### config.mk
export PLATFORM = asap7
export DESIGN_NAME = pairing_result_uart_tx
export DESIGN_NICKNAME = d
export VERILOG_FILES = /design/src/rtl/pairing_result_uart_tx.sv
export SDC_FILE = /design/constraint.sdc
export NUM_CORES = 1
export LEC_CHECK = 0
export BUFFER_PORTS_ARGS = -buffer_cell BUFx2_ASAP7_75t_R
export CORE_MARGIN = 0.75
export CORE_UTILIZATION = 25
export CORNER = BC
export DETAILED_ROUTE_END_ITERATION = 8
export PLACE_DENSITY_LB_ADDON = 0.12
export SYNTH_ARGS = -nofsm -noshare
export SYNTH_HDL_FRONTEND = slang
export SYNTH_SLANG_ARGS = --single-unit
### constraint.sdc
# times in ps, capacitances in fF
create_clock -name clk -period 230 [get_ports clk]
set_clock_uncertainty 15 [all_clocks]
set_input_delay 0 -clock clk [delete_from_list [all_inputs] [get_ports clk]]
set_output_delay 0 -clock clk [all_outputs]
set_load 1 [all_outputs]
### src/rtl/pairing_result_uart_tx.sv
// Result-dump stage: reads words from the pairing core, sends them MSB-byte first as 8N1 UART frames.
// Optional trailing XOR checksum frame when PAIRING_UART_TX_CHECKSUM_EN is defined.
module pairing_result_uart_tx #(
  parameter int DATA_W       = 304,
  parameter int ADDR_W       = 8,
  parameter int CLKS_PER_BIT = 868,
  parameter int RD_LAT       = 2
) (
  input  logic              clk,
  input  logic              rstn,
  input  logic              start,
  input  logic [ADDR_W-1:0] base_addr,
  input  logic [ADDR_W-1:0] n_words,
  output logic [ADDR_W-1:0] extout_addr,
  input  logic [DATA_W-1:0] extout_data,
  output logic              busy,
  output logic              done,
  output logic              uart_tx
);

  localparam int NBYTES = DATA_W / 8;
  localparam int CNT_W  = (CLKS_PER_BIT > 2) ? $clog2(CLKS_PER_BIT) : 1;
  localparam int WAIT_W = (RD_LAT > 1) ? $clog2(RD_LAT) : 1;
  localparam int FR_W   = $clog2(NBYTES + 1);
  localparam logic [CNT_W-1:0]  BIT_END  = CNT_W'(CLKS_PER_BIT - 1);
  localparam logic [WAIT_W-1:0] WAIT_END = WAIT_W'(RD_LAT - 1);

`ifdef PAIRING_UART_TX_CHECKSUM_EN
  typedef enum logic [2:0] {IDLE, FETCH, SEND, CSUM, FIN} state_t;
`else
  typedef enum logic [1:0] {IDLE, FETCH, SEND, FIN} state_t;
`endif

  state_t            state;
  logic [ADDR_W-1:0] words_left;
  logic [WAIT_W-1:0] wait_cnt;
  logic [DATA_W-1:0] shift_reg;
  logic [7:0]        tx_byte;
  logic [FR_W-1:0]   frames_left;
  logic [3:0]        bit_cnt;
  logic [CNT_W-1:0]  clk_cnt;
`ifdef PAIRING_UART_TX_CHECKSUM_EN
  logic [7:0]        csum;
`endif

  always_ff @(posedge clk or negedge rstn) begin
    if (!rstn) begin
      state       <= IDLE;
      words_left  <= '0;
      wait_cnt    <= '0;
      shift_reg   <= '0;
      tx_byte     <= '0;
      frames_left <= '0;
      bit_cnt     <= '0;
      clk_cnt     <= '0;
      extout_addr <= '0;
      busy        <= 1'b0;
      done        <= 1'b0;
      uart_tx     <= 1'b1;
`ifdef PAIRING_UART_TX_CHECKSUM_EN
      csum        <= '0;
`endif
    end else begin
      done <= 1'b0;
      case (state)
        IDLE: begin
          if (start) begin
            words_left  <= n_words;
            extout_addr <= base_addr;
            busy        <= 1'b1;
            wait_cnt    <= '0;
`ifdef PAIRING_UART_TX_CHECKSUM_EN
            csum        <= '0;
`endif
            state       <= (n_words == '0) ? FIN : FETCH;
          end
        end
        FETCH: begin
          if (wait_cnt == WAIT_END) begin
            // Pretend a stop bit is just ending so the first start bit goes out on the next edge.
            shift_reg   <= extout_data;
            frames_left <= FR_W'(NBYTES);
            bit_cnt     <= 4'd9;
            clk_cnt     <= BIT_END;
            state       <= SEND;
          end else begin
            wait_cnt <= wait_cnt + WAIT_W'(1);
          end
        end
`ifdef PAIRING_UART_TX_CHECKSUM_EN
        SEND, CSUM: begin
`else
        SEND: begin
`endif
          if (clk_cnt != BIT_END) begin
            clk_cnt <= clk_cnt + CNT_W'(1);
          end else begin
            clk_cnt <= '0;
            if (bit_cnt != 4'd9) begin
              bit_cnt <= bit_cnt + 4'd1;
              uart_tx <= (bit_cnt == 4'd8) ? 1'b1 : tx_byte[bit_cnt[2:0]];
            end else if (frames_left != '0) begin
              tx_byte     <= shift_reg[DATA_W-1 -: 8];
              shift_reg   <= shift_reg << 8;
              frames_left <= frames_left - FR_W'(1);
              bit_cnt     <= '0;
              uart_tx     <= 1'b0;
`ifdef PAIRING_UART_TX_CHECKSUM_EN
              csum        <= csum ^ shift_reg[DATA_W-1 -: 8];
`endif
            end else if (state == SEND && words_left != ADDR_W'(1)) begin
              words_left  <= words_left - ADDR_W'(1);
              extout_addr <= extout_addr + ADDR_W'(1);
              wait_cnt    <= '0;
              state       <= FETCH;
`ifdef PAIRING_UART_TX_CHECKSUM_EN
            end else if (state == SEND) begin
              tx_byte <= csum;
              bit_cnt <= '0;
              uart_tx <= 1'b0;
              state   <= CSUM;
`endif
            end else begin
              // Finish directly so done lands on the edge the last stop bit ends.
              done  <= 1'b1;
              busy  <= 1'b0;
              state <= IDLE;
            end
          end
        end
        FIN: begin
          done  <= 1'b1;
          busy  <= 1'b0;
          state <= IDLE;
        end
        default: state <= IDLE;
      endcase
    end
  end

endmodule

==> results.cfg, run 1 <==
[status]
status = finished, violations left
violations = negative hold slack, negative setup slack

[power_and_ir_drop]
power.switching_uw = 1180
clkPwrFrac = 0.426
comb_power_share = 0.159
p_per_area_nw_per_um2 = 10600
max-vdd-ir-drop_mv = 6.71
totalPowerFinal_uw = 4580
sw_frac_of_total = 0.257
p_seq_frac = 0.415
intPower_uw = 3400
leakage_uw = 0.296

[timing]
holdWs_ps = -38.6
worst_slew_pin_slew_ps = 232
rsz0062_at_grt = true
finalSetupViolCount = 326
period_minus_slack_ps = 261
fin_crit_sh = 1.14
finalHoldViolations = 188
max_freq_mhz = 3830
final.setup.worst_slack_ps = -31.1
slew_headroom = 0.274
slew_violations = 0

[routing]
wl_um = 8410
post_drt_wl_per_cell_um = 2.11
route.vias.total = 25300
drtIter0Drc = 572
drc = 0
drt_first_pass_iters = 4
viasPerCell = 6.35
antenna_left = 0

[grt]
use_m2 = 0.186
grt_overflow = 0
use_m3 = 0.152
grt_pass1_vias = 20900
grt_max_degree = 71
grt_pass1_wl_um = 11500
track_usage = 0.0753
m4_usage = 0.0126
busiest_layer = M2

[synth]
synth.area.top_cells = DFFASRHQNx1 50%, AOI21x1 14%, OA211x2 13%, NAND2x1 10%, BUFx2 2.3%
ys_top_cells_by_count = 354 x DFFASRHQNx1, 317 x AOI21x1, 317 x NAND2x1, 304 x OA211x2, 86 x BUFx2
synth.distinct_cells = 33
async_reset_ff_frac = 1.00
postSynthAreaPerCell_um2 = 0.161
synth-seq-area-share = 0.498
synth_top_area_frac = 0.498
yosys.area.top_type = DFFASRHQNx1
synthFlopType = DFFASRHQNx1
synth_cells = 1670
synth_seq_cells = 354
yosysWarnings = 1
synth_area_um2 = 269
yosysMostFrequentCell = DFFASRHQNx1

[final_layout]
fin_area_um2 = 432
register_area_um2 = 134
largest_reg_flops = 304
multi_input_comb_area_um2 = 119
final_nets = 3993
areaGrowthSynthToFinish_pct = 60.5
diodes = 0
num-fill-cells = 5174
drive_gt1_frac = 0.587

[worst_setup_path]
critPathLaunchType = register
reg2reg_to = shift_reg[134]$_DFFE_PN0P_
slowest_stage = DFFASRHQNx1
reg2reg_depth = 9
r2r_setup_slack_ps = -31
slowest_delay_ps = 45
crit_chain = NOR2x1 > AND5x2 > AO21x1 > OA211x2 > BUFx12f > BUFx6f > BUFx6f > OA211x2 > AOI21x1
arrival_ps = 300
r2r_start = clk_cnt[1]$_DFFE_PN0P_
critical_path_required_ps = 269
endpoint_kind = register
critPathKind = register to register
startpoint = clk_cnt[1]$_DFFE_PN0P_
worstPathMaxFanout = 6
crit_end = shift_reg[134]$_DFFE_PN0P_

[placement]
dpl.hpwl_um = 5410
port-buffer-count = 333
gp_congestion = 0.547
dpl-instance-area_um2 = 322

[die]
die_w_um = 34.3
io_pins = 334
core_um2 = 1070
initial_core_util = 0.251
fp.dieArea_um2 = 1180
rows = 121
die_y_um = 34.3

[cts]
clk_latency_ps = 82
cts_inserted_buffers = 22
cts_tree = built
cts.clk_slew.worst_paths_ps = 15
clockBufferDepth = 3
ctsHtreeMaxLevel = 1
cts.sinks = 354
cts_root_buf = BUFx8

[hold_path]
min_path_type = primary input to register

[run]
cap_viol_max_count = 0
-- cell families after synthesis --
| logic type | Yosys count | share of synthesized area |
|---|---|---|
| compound gates | 709 | 0.304 |
| simple gates | 403 | 0.134 |
| flops | 354 | 0.498 |
| buf+inv | 202 | 0.0623 |
| xor+xnor | 1 | 0.000596 |
| other cells | 1 | 0.000162 |
-- cells in the final DEF, fill, tap and decap left out, types with 2 or more instances in the layout --
cell type | Yosys | routed
BUFx4 | 0 | 4
OR3x1 | 17 | 16
OAI21x1 | 17 | 17
BUFx16f | 0 | 20
OR5x1 | 4 | 4
AO221x1 | 2 | 2
BUFx4f | 3 | 4
TIEHIx1 | 1 | 354
AND5x1 | 5 | 4
BUFx8 | 0 | 7
BUFx3 | 18 | 106
INVx4 | 0 | 3
OA211x2 | 304 | 304
NOR2x1 | 11 | 11
INVx1 | 51 | 50
AND4x1 | 4 | 2
AO22x1 | 3 | 3
AO21x1 | 29 | 29
OR2x2 | 6 | 6
BUFx2 | 86 | 1551
BUFx6f | 43 | 76
AND4x2 | 0 | 2
AND2x4 | 1 | 2
AOI22x1 | 6 | 6
AOI21x1 | 317 | 317
OR4x1 | 7 | 6
NAND2x1 | 317 | 315
AND3x1 | 12 | 11
OA21x2 | 12 | 12
AO32x1 | 19 | 19
BUFx12f | 0 | 33
NAND2x2 | 2 | 4
DFFASRHQNx1 | 354 | 354
BUFx12 | 0 | 4
AND5x2 | 1 | 2
INVx3 | 1 | 2
CKINVDCx5p33 | 0 | 2
AND2x2 | 14 | 13
-- area by class of cell --
cell class	instances	share of cell area
clock inverters	6	0.00226
flip-flops and latches	354	0.310
tie cells	354	0.0358
inverters	52	0.00536
well taps	303	0.0204
multi-input cells	1114	0.275
repair buffers	1772	0.331
clock buffers	33	0.0197
-- routing by layer --
metal | up-vias | routed length [um]
M1 | 9614 | -
M2 | 14400 | 3460
M3 | 1058 | 4230
M4 | 237 | 457
M5 | 0 | 260
M6 | 0 | 0
M7 | - | 0
-- metrics by stage --
step                cells  hold WS [ps]  setup slack [ps]  setup TNS (ps)  utilization
CTS                  3276         -61.8             -28.9           -7485        0.350
floorplan            2023         -40.8             -17.1           -4568            -
detailed placement   2676         -2.08             -35.3           -8336        0.300
global placement     2676         -9.97             -36.6           -8586        0.300
finish               3988         -38.6             -31.1           -7307        0.404
global route         3988         -42.5             -36.8           -9474        0.404
-- worst min path at each step --
stage | from | endpoint | slack [ps] | cells after the start
floorplan | rstn | uart_tx$_DFFE_PN1P_ | -41 | 0
global placement | rstn | shift_reg[29]$_DFFE_PN0P_ | -10 | 1
detailed placement | rstn | shift_reg[29]$_DFFE_PN0P_ | -2 | 1
CTS | extout_data[12] | shift_reg[12]$_DFFE_PN0P_ | -62 | 4
global route | n_words[6] | words_left[6]$_DFFE_PN0P_ | -43 | 5
finish | extout_data[97] | shift_reg[97]$_DFFE_PN0P_ | -39 | 6
-- power by group through the flow --
stage / logic (uW) / registers [uW] / clock network [uW]
final: 728 / 1900 / 1950
after global routing: 764 / 1890 / 2060
after CTS: 478 / 1900 / 1990
after detailed placement: 278 / 1950 / 0
after global placement: 277 / 1950 / 0
after floorplan: 55.8 / 1950 / 0
-- critical path: cells and delay by family (launching register included) --
family | cells | cell delay, ps
buffers and inverters | 3 | 49
DFF | 1 | 45
AOI/OAI and AO/OA | 4 | 95
and+or+nand+nor | 2 | 37
-- repair_timing --
action	4_1_cts	5_1_grt
gates cloned	6	19
pin swaps	18	33
endpoints found under the hold margin	663	321
setup buffers	7	27
setup endpoints to repair	339	338
hold buffers	548	668
No activity file was read; power rests on OpenSTA's default activity.
==> run 2, diff against run 1 <==
PLACE_DENSITY = 0.43   (was default)
PLACE_DENSITY_LB_ADDON = default   (was 0.12)
TNS_END_PERCENT = 30   (was default)
==> results.cfg, run 2 (synthesized netlist as in run 1, its figures left out) <==
[status]
status = finished, violations left
violations = negative hold slack, negative setup slack

[timing]
slew_violations = 0
slew_headroom = 0.387
holdWs_ps = -36.7
tns_ps = -8272
period_minus_slack_ps = 264
fin_crit_sh = 1.15
finalHoldViolations = 193
finalSetupViolCount = 335
rsz0062_at_grt = true
worst_slew_pin_slew_ps = 196
final.setup.worst_slack_ps = -33.7
max_freq_mhz = 3790

[die]
initial_core_util = 0.251
die_w_um = 34.3
fp.dieArea_um2 = 1180
die_y_um = 34.3
rows = 121
core_um2 = 1070
io_pins = 334

[routing]
drtIter0Drc = 531
route.vias.total = 24800
antenna_left = 0
drt_first_pass_iters = 4
post_drt_wl_per_cell_um = 2.09
wl_um = 8150
viasPerCell = 6.37
drc = 0

[worst_setup_path]
cp_num_buf_inv = 4
reg2reg_to = shift_reg[136]$_DFFE_PN0P_
crit_chain = INVx2 > AND5x2 > NAND2x2 > AND2x4 > OR3x4 > BUFx12f > BUFx6f > BUFx12f > AOI21x1
slowest_stage = DFFASRHQNx1
reg2reg_depth = 9
slowest_delay_ps = 47
worstPathMaxFanout = 11
arrival_ps = 301
crit_family = simple AND/OR/NAND/NOR gates
endpoint_kind = register
critPathKind = register to register
r2r_setup_slack_ps = -34
r2r_start = clk_cnt[8]$_DFFE_PN0P_
cp_common_cell = BUFx12f
critical_path_required_ps = 268
critPathLaunchType = register

[grt]
use_m2 = 0.190
m4_usage = 0.0128
use_m3 = 0.150
grt_overflow = 0
track_usage = 0.0749
grt_pass1_vias = 20800
grt_pass1_wl_um = 11500
busiest_layer = M2
grt_max_degree = 59

[final_layout]
final_cell_mix = 1528 x BUFx2, 354 x DFFASRHQNx1, 354 x TIEHIx1
diodes = 0
final_cells = 3896
layout_commonest_cell = BUFx2
areaGrowthSynthToFinish_pct = 56.7
num-fill-cells = 5081
fin_area_um2 = 422
largest_reg_flops = 304
post-route-util = 0.394
multi_input_comb_area_um2 = 119
register_area_um2 = 134
drive_gt1_frac = 0.576
final_nets = 3901

[cts]
cts_root_buf = BUFx8
cts_inserted_buffers = 22
ctsHtreeMaxLevel = 1
clockBufferDepth = 3
cts_tree = built
cts.clk_slew.worst_paths_ps = 14
clk_latency_ps = 77
cts.sinks = 354

[placement]
dp.cells = 2639
port-buffer-count = 333
gp_congestion = 0.544
dpl.hpwl_um = 5320
place_ws_ps = -31.9
dpl-instance-area_um2 = 318

[hold_path]
min_path_type = primary input to register
min_to = shift_reg[202]$_DFFE_PN0P_
hold_start = extout_data[202]
hold_path_depth = 6

[run]
cap_viol_max_count = 0

[power_and_ir_drop]
p_per_area_nw_per_um2 = 10800
max-vdd-ir-drop_mv = 7.67
leakage_uw = 0.281
## run 2: per-stage QoR
step | hold WS, ps | power, uW
floorplan | -40.8 | 2000
finish | -36.7 | 4580
CTS | -62.1 | 4380
global route | -38.9 | 4720
global placement | -0.507 | 2220
detailed placement | -0.439 | 2220
## run 2: area by class of cell
| type | count | area share |
|---|---|---|
| Multi-Input combinational cell | 1113 | 0.281 |
| Tie cell | 354 | 0.0367 |
| Clock buffer | 36 | 0.0210 |
| Tap cell | 303 | 0.0209 |
| Clock inverter | 3 | 0.00117 |
| Timing Repair Buffer | 1681 | 0.316 |
| Inverter | 52 | 0.00553 |
| Sequential cell | 354 | 0.318 |
## run 2: power breakdown
| group | switching (uW) | total (uW) | leakage (uW) | internal (uW) |
|---|---|---|---|---|
| Clock | 877 | 1960 | 0.00891 | 1080 |
| Sequential | 0 | 1900 | 0.0449 | 1900 |
| Combinational | 279 | 721 | 0.227 | 442 |
| Total | 1160 | 4580 | 0.281 | 3420 |
## run 2: worst min-delay path, cell delays in order
cell and delay (ps):
BUFx2 10, BUFx2 12, BUFx2 13, NAND2x1 7, OA211x2 17, AOI21x1 6
## run 2: worst max path at each step
stage                                    start                    endpoint  slack (ps)  depth (start not counted)
finish                  clk_cnt[8]$_DFFE_PN0P_  shift_reg[136]$_DFFE_PN0P_         -34                          9
global route            clk_cnt[1]$_DFFE_PN0P_  shift_reg[300]$_DFFE_PN0P_         -42                          8
CTS                     clk_cnt[0]$_DFFE_PN0P_  shift_reg[300]$_DFFE_PN0P_         -31                          8
detailed placement      clk_cnt[8]$_DFFE_PN0P_  shift_reg[251]$_DFFE_PN0P_         -32                          8
global placement        clk_cnt[8]$_DFFE_PN0P_  shift_reg[186]$_DFFE_PN0P_         -30                          8
floorplan           frames_left[0]$_DFFE_PN0P_  shift_reg[214]$_DFFE_PN0P_         -17                          8
## run 2: per-layer routing
metal | routed length [um] | vias to the layer above
M5 | 212 | 2
M3 | 4050 | 1125
M1 | - | 9428
M2 | 3400 | 14000
M6 | 0 | 2
M4 | 486 | 217
M7 | 3 | -
## run 2: timing repair
item / in CTS / in global routing
hold buffers: 540 / 652
endpoints found under the hold margin: 678 / 324
cloned: 9 / 2
endpoints found under the setup margin: 336 / 338
pin swaps: 18 / 3
setup buffers: 4 / 11
